## config.mk

```make
export PLATFORM = asap7
export DESIGN_NAME = spi_master_arb_flat
export DESIGN_NICKNAME = d
export VERILOG_FILES = /design/src/rtl/spi_master_arb_if.sv /design/src/rtl/spi_master_arb.sv /design/src/flat_wrapper.sv
export SDC_FILE = /design/constraint.sdc
export NUM_CORES = 1
export LEC_CHECK = 0
export BUFFER_PORTS_ARGS = -buffer_cell BUFx2_ASAP7_75t_R
export CORE_ASPECT_RATIO = 0.75
export CORE_MARGIN = 1.5
export CORE_UTILIZATION = 55
export CORNER = BC
export DETAILED_ROUTE_END_ITERATION = 10
export HOLD_SLACK_MARGIN = 15.0
export PLACE_DENSITY = 0.78
export SYNTH_ARGS = -nofsm -noshare
export SYNTH_HDL_FRONTEND = slang
export SYNTH_SLANG_ARGS = --single-unit
```

## constraint.sdc

```tcl
# times in ps, capacitances in fF
create_clock -name clk -period 570 [get_ports clk]
set_input_delay 114 -clock clk [delete_from_list [all_inputs] [get_ports clk]]
set_output_delay 114 -clock clk [all_outputs]
set_load 0.5 [all_outputs]
```

## src/rtl/spi_master_arb_if.sv

```systemverilog
// Requester/SPI bundle for spi_master_arb.
// master modport: the arbiter/SPI master side; slave modport: requesters and SPI observer.
interface spi_master_arb_if #(
    parameter int DATA_W = 4
) ();
    logic              req0;
    logic [DATA_W-1:0] data0;
    logic              ack0;
    logic              req1;
    logic [DATA_W-1:0] data1;
    logic              ack1;
    logic              busy;
    logic              sclk;
    logic              ss;
    logic              mosi;

    modport master (
        input  req0, data0, req1, data1,
        output ack0, ack1, busy, sclk, ss, mosi
    );

    modport slave (
        output req0, data0, req1, data1,
        input  ack0, ack1, busy, sclk, ss, mosi
    );
endinterface

```

## src/rtl/spi_master_arb.sv

```systemverilog
// Two-requester SPI master: arbitrates req0/req1, latches the winning word and
// shifts it MSB first (sclk idles high, mosi changes on sclk falling edge).
// Optional macro FIXED_PRIO_EN: requester 0 always wins; round-robin pointer removed.
module spi_master_arb #(
    parameter int DATA_W  = 4,
    parameter int CLK_DIV = 5,
    parameter int GAP_CYC = 2
) (
    input logic          clk,
    input logic          rst_n,
    spi_master_arb_if.master bus
);
    localparam int CNT_MAX = (CLK_DIV > GAP_CYC) ? CLK_DIV : GAP_CYC;
    localparam int CNT_W   = $clog2(CNT_MAX + 1);
    localparam int BIT_W   = $clog2(DATA_W + 1);

    localparam logic [CNT_W-1:0] DIV_LAST = CNT_W'(CLK_DIV - 1);
    localparam logic [CNT_W-1:0] GAP_LAST = CNT_W'(GAP_CYC - 1);
    localparam logic [BIT_W-1:0] BIT_LAST = BIT_W'(DATA_W);

    typedef enum logic [2:0] {
        S_IDLE,
        S_SETUP,
        S_LOW,
        S_HIGH,
        S_GAP
    } state_t;

    state_t            state_q, state_d;
    logic [CNT_W-1:0]  cnt_q, cnt_d;
    logic [BIT_W-1:0]  bit_q, bit_d;
    logic [DATA_W-1:0] shreg_q, shreg_d;
    logic [DATA_W-1:0] sh_next;
    logic              sclk_q, sclk_d;
    logic              ss_q, ss_d;
    logic              mosi_q, mosi_d;
    logic              ack0_q, ack0_d;
    logic              ack1_q, ack1_d;
    logic              busy_q, busy_d;
    logic              grant1;

`ifdef FIXED_PRIO_EN
    // Requester 1 only wins when requester 0 is not asking.
    always_comb begin
        grant1 = bus.req1 & ~bus.req0;
    end
`else
    logic rr_q, rr_d;   // 0: favour requester 0, 1: favour requester 1

    // Round-robin pick; pointer only matters when both request.
    always_comb begin
        grant1 = bus.req1 & (~bus.req0 | rr_q);
    end

    // Round-robin pointer register.
    always_ff @(posedge clk or negedge rst_n) begin
        if (!rst_n) rr_q <= 1'b0;
        else        rr_q <= rr_d;
    end
`endif

    // State and registered outputs; reset aborts any frame with sclk/ss high.
    always_ff @(posedge clk or negedge rst_n) begin
        if (!rst_n) begin
            state_q <= S_IDLE;
            cnt_q   <= '0;
            bit_q   <= '0;
            shreg_q <= '0;
            sclk_q  <= 1'b1;
            ss_q    <= 1'b1;
            mosi_q  <= 1'b0;
            ack0_q  <= 1'b0;
            ack1_q  <= 1'b0;
            busy_q  <= 1'b0;
        end else begin
            state_q <= state_d;
            cnt_q   <= cnt_d;
            bit_q   <= bit_d;
            shreg_q <= shreg_d;
            sclk_q  <= sclk_d;
            ss_q    <= ss_d;
            mosi_q  <= mosi_d;
            ack0_q  <= ack0_d;
            ack1_q  <= ack1_d;
            busy_q  <= busy_d;
        end
    end

    // Next-state and next-output logic for the frame sequencer.
    always_comb begin
        state_d = state_q;
        cnt_d   = cnt_q;
        bit_d   = bit_q;
        shreg_d = shreg_q;
        sclk_d  = sclk_q;
        ss_d    = ss_q;
        mosi_d  = mosi_q;
        ack0_d  = 1'b0;
        ack1_d  = 1'b0;
        busy_d  = busy_q;
        sh_next = shreg_q << 1;
`ifndef FIXED_PRIO_EN
        rr_d    = rr_q;
`endif
        case (state_q)
            S_IDLE: begin
                if (bus.req0 | bus.req1) begin
                    shreg_d = grant1 ? bus.data1 : bus.data0;
                    ack1_d  = grant1;
                    ack0_d  = ~grant1;
                    ss_d    = 1'b0;
                    busy_d  = 1'b1;
                    cnt_d   = '0;
                    bit_d   = '0;
`ifndef FIXED_PRIO_EN
                    rr_d    = ~grant1;
`endif
                    state_d = S_SETUP;
                end
            end
            S_SETUP: begin
                if (cnt_q == DIV_LAST) begin
                    cnt_d   = '0;
                    sclk_d  = 1'b0;
                    mosi_d  = shreg_q[DATA_W-1];
                    bit_d   = BIT_W'(1);
                    state_d = S_LOW;
                end else begin
                    cnt_d = cnt_q + CNT_W'(1);
                end
            end
            S_LOW: begin
                if (cnt_q == DIV_LAST) begin
                    cnt_d   = '0;
                    sclk_d  = 1'b1;
                    state_d = S_HIGH;
                end else begin
                    cnt_d = cnt_q + CNT_W'(1);
                end
            end
            S_HIGH: begin
                if (cnt_q == DIV_LAST) begin
                    cnt_d = '0;
                    if (bit_q < BIT_LAST) begin
                        sclk_d  = 1'b0;
                        shreg_d = sh_next;
                        mosi_d  = sh_next[DATA_W-1];
                        bit_d   = bit_q + BIT_W'(1);
                        state_d = S_LOW;
                    end else begin
                        ss_d    = 1'b1;
                        mosi_d  = 1'b0;
                        state_d = S_GAP;
                    end
                end else begin
                    cnt_d = cnt_q + CNT_W'(1);
                end
            end
            S_GAP: begin
                if (cnt_q == GAP_LAST) begin
                    cnt_d   = '0;
                    busy_d  = 1'b0;
                    state_d = S_IDLE;
                end else begin
                    cnt_d = cnt_q + CNT_W'(1);
                end
            end
            default: begin
                state_d = S_IDLE;
            end
        endcase
    end

    assign bus.sclk = sclk_q;
    assign bus.ss   = ss_q;
    assign bus.mosi = mosi_q;
    assign bus.ack0 = ack0_q;
    assign bus.ack1 = ack1_q;
    assign bus.busy = busy_q;
endmodule

```

## src/flat_wrapper.sv

```systemverilog
// flat-port wrapper written by rule: the top's interface ports become plain ports
module spi_master_arb_flat 
#(
    parameter int DATA_W  = 4,
    parameter int CLK_DIV = 5,
    parameter int GAP_CYC = 2
)
  (clk, rst_n, bus_req0, bus_data0, bus_req1, bus_data1, bus_ack0, bus_ack1, bus_busy, bus_sclk, bus_ss, bus_mosi);
  spi_master_arb_if #(.DATA_W(DATA_W)) bus_i ();
  input logic clk;
  input logic rst_n;
  input wire logic [$bits(bus_i.req0)-1:0] bus_req0;
  input wire logic [$bits(bus_i.data0)-1:0] bus_data0;
  input wire logic [$bits(bus_i.req1)-1:0] bus_req1;
  input wire logic [$bits(bus_i.data1)-1:0] bus_data1;
  output wire logic [$bits(bus_i.ack0)-1:0] bus_ack0;
  output wire logic [$bits(bus_i.ack1)-1:0] bus_ack1;
  output wire logic [$bits(bus_i.busy)-1:0] bus_busy;
  output wire logic [$bits(bus_i.sclk)-1:0] bus_sclk;
  output wire logic [$bits(bus_i.ss)-1:0] bus_ss;
  output wire logic [$bits(bus_i.mosi)-1:0] bus_mosi;
  assign bus_i.req0 = bus_req0;
  assign bus_i.data0 = bus_data0;
  assign bus_i.req1 = bus_req1;
  assign bus_i.data1 = bus_data1;
  assign bus_ack0 = bus_i.ack0;
  assign bus_ack1 = bus_i.ack1;
  assign bus_busy = bus_i.busy;
  assign bus_sclk = bus_i.sclk;
  assign bus_ss = bus_i.ss;
  assign bus_mosi = bus_i.mosi;
  spi_master_arb #(.DATA_W(DATA_W), .CLK_DIV(CLK_DIV), .GAP_CYC(GAP_CYC)) u_core (.clk(clk), .rst_n(rst_n), .bus(bus_i));
endmodule
```

==> results.sh <==
export IMPL_cp_num_buf_inv=1
export IMPL_coreArea_um2=32.3
export IMPL_grt_pass1_vias=1184
export IMPL_fin_skew_ps=2.79
export IMPL_finalSetupViolations=0
export IMPL_grt_pass1_wl_um=526
export IMPL_holdBufCountCts=0
export IMPL_cts_setup_buffers=0
export IMPL_io_buffers=17
export IMPL_m4_length_um=35
export IMPL_num_io_pins=18
export IMPL_p_per_area_nw_per_um2=2970
export IMPL_finalSetupTns_ps=0
export IMPL_cts_resized=0
export IMPL_crit_slowest_cell="DFFASRHQNx1"
export IMPL_fin_ws_ps=327
export IMPL_die_h_um=8.00
export IMPL_tightest_slew_ps=76.9
export IMPL_cts_sinks=20
export IMPL_syn_cell_area_um2=18.3
export IMPL_insertion_delay_ps=34
export IMPL_ant_nets=0
export IMPL_outcome="finished, final reports clean"
export IMPL_cts_max_path_buffers=2
export IMPL_critical_path_class="reg -> reg"
export IMPL_whs_ps=38.8
export IMPL_gp_congestion=0.488
export IMPL_die_area_um2=77.4
export IMPL_slowest_delay_ps=75
export IMPL_cp_max_fo=13
export IMPL_cts_tree="done"
export IMPL_max_slew_margin_pct=76.0
export IMPL_dp_hpwl_um=255
export IMPL_drc_errors=0
export IMPL_grt_max_degree=21
export IMPL_leakage_nw=12.0
export IMPL_routed_wl_um=316
export IMPL_hp_start="u_core.bus.busy"
export IMPL_path_clk_slew_ps=23
export IMPL_worstPathCellList="INVx1 -> OR4x1 -> AO221x1 -> AO221x2 -> NAND2x2"
export IMPL_critPathCaptureType="register"
export IMPL_htree_levels=1
export IMPL_rows=18
export IMPL_diodes=0
export IMPL_rsz0062_at_grt="no"
export IMPL_wl_per_cell_um=1.56
export IMPL_critPathLaunch="u_core.state_q[2]"
export IMPL_first_pass_iters=4
export IMPL_critPathTopFamily="compound AO/OA/AOI/OAI gates"
export IMPL_num_vias=1314
export IMPL_start_util_pct=56.8
export IMPL_wl_m3_um=148
export IMPL_drv_cap=0
export IMPL_ys_warn_count=1
export IMPL_slew_violations=0
export IMPL_syn_to_final_growth_pct=14.4
export IMPL_syn_avg_cell_area_um2=0.139
export IMPL_hold_viol=0
export IMPL_synth_seq_area_share_pct=41.3
export IMPL_worstReg2RegStart="u_core.state_q[2]"
export IMPL_wl_m2_um=111
export IMPL_peakVddDrop_mv=0.824
export IMPL_cts_root_buf="BUFx2"
export IMPL_drive_above_1_share_pct=31.3
export IMPL_ys_seq_elements=20
export IMPL_min_period_over_period_pct=42.7
export IMPL_drtIter0Drc=17
export IMPL_gr_total_overflow=0
export IMPL_final_nets=180
export IMPL_dp_slack_ps=307
export IMPL_cp_arrival_ps=265
export IMPL_max_freq_mhz=4110
export IMPL_synthCells=132
export IMPL_via_per_inst=6.50
export IMPL_synth_cell_types=35
export IMPL_fp_dieW_um=9.67
export IMPL_hold_path_class="reg -> reg"
export IMPL_period_minus_slack_ps=243
export IMPL_critPathLaunchType="register"
export IMPL_worst_ep_required_time_ps=591
export IMPL_grt_total_usage_pct=5.23
export IMPL_numCtsBuffers=3
## placed cells by master, fill, tap and decap left out, drive strengths merged, types with 2 or more instances in the layout
cell type | Yosys | routed
OAI21 | 6 | 6
AO221 | 2 | 2
NOR2 | 4 | 4
OA21 | 8 | 8
AOI22 | 2 | 2
AO21 | 11 | 11
OR3 | 5 | 5
AND2 | 7 | 7
OR4 | 3 | 3
AOI21 | 6 | 6
INV | 17 | 17
TIEHI | 1 | 20
NAND2 | 16 | 16
OA211 | 2 | 2
AND3 | 9 | 9
DFFASRHQN | 20 | 20
BUF | 5 | 20
AO32 | 2 | 2
## cell usage after synthesis, drive strengths merged
cell | number | area [µm²]
NAND2 | 16 | 1.46
OAI22 | 1 | 0.146
OAI21 | 6 | 0.700
DFFASRHQN | 20 | 7.58
OA211 | 2 | 0.233
AND5 | 1 | 0.117
OA22 | 1 | 0.146
TIEHI | 1 | 0.0437
OR2 | 1 | 0.0875
AOI21 | 6 | 0.700
AO32 | 2 | 0.233
AO21 | 11 | 0.977
OR3 | 5 | 0.510
INV | 17 | 0.846
AOI211 | 1 | 0.175
OA21 | 8 | 0.816
BUF | 5 | 0.700
AND4 | 1 | 0.117
NOR2 | 4 | 0.350
AND3 | 9 | 0.816
AND2 | 7 | 0.671
AO221 | 2 | 0.306
AOI22 | 2 | 0.292
OR4 | 3 | 0.321
## layer usage
metal / part of all wire (%) / GRT usage [%] / up-vias
M2: 35 / 12.3 / 703
M6: 0 / 0 / 0
M4: 11 / 1.94 / 20
M1: - / - / 503
M5: 6.3 / 2.14 / 0
M7: 0 / 0 / -
M3: 47 / 9.45 / 88
## power breakdown
group	switching (mW)	internal [mW]	leakage (nW)	total, mW
sequential	0	0.0343	2.22	0.0343
clock	0.0149	0.00721	0.130	0.0221
combinational	0.00389	0.00200	9.69	0.00590
total	0.0188	0.0436	12.0	0.0624
## path summary, 6_finish.rpt
path / to / slack [ps] / cells after the start
min: u_core.bus.busy / 39 / 1
max reg2reg: u_core.shreg_q[2] / 327 / 5
max: u_core.shreg_q[2] / 327 / 5
min reg2reg: u_core.bus.busy / 39 / 1
max in group asynchronous: u_core.bus.ss / 450 / 1
min in group asynchronous: u_core.shreg_q[0] / 85 / 1
## state kept, by name, summed over array words and instances (netlist names)
name,count
u_core.shreg_q,4
u_core.bus.sclk,1
u_core.bus.ack1,1
u_core.bus.mosi,1
u_core.bus.busy,1
u_core.bit_q,3
u_core.bus.ack0,1
u_core.rr_q,1
u_core.bus.ss,1
u_core.state_q,3
u_core.cnt_q,3
## layout make-up
cell class                 instances  area, µm²
timing repair buffer              17       1.24
tie                               20      0.875
multi-input combinational         89       9.17
inverter                          17      0.846
tap                               36       1.05
sequential                        20       7.58
clock buffer                       3      0.219
fill                             166       11.3
## through the flow
step,instance area [µm²],cells,util [%],total power [mW]
3_5_place_dp,20.8,199,64.3,0.0414
3_3_place_gp,20.8,199,64.3,0.0413
4_1_cts,21.0,202,65.0,0.0629
2_1_floorplan,19.2,151,-,0.0382
5_1_grt,21.0,202,65.0,0.0646
6_report,21.0,202,65.0,0.0624
## cells by family (layout without fill, tap and decap cells)
kind of cell	Yosys count	after routing	synth area share [%]
AND/OR/NAND/NOR	47	47	24.2
buffers and inverters	22	37	8.43
AO/OA/AOI/OAI	42	42	25.8
flip-flops	20	20	41.3
other	1	20	0.238
Note: power is estimated with default switching activity, not from simulation.
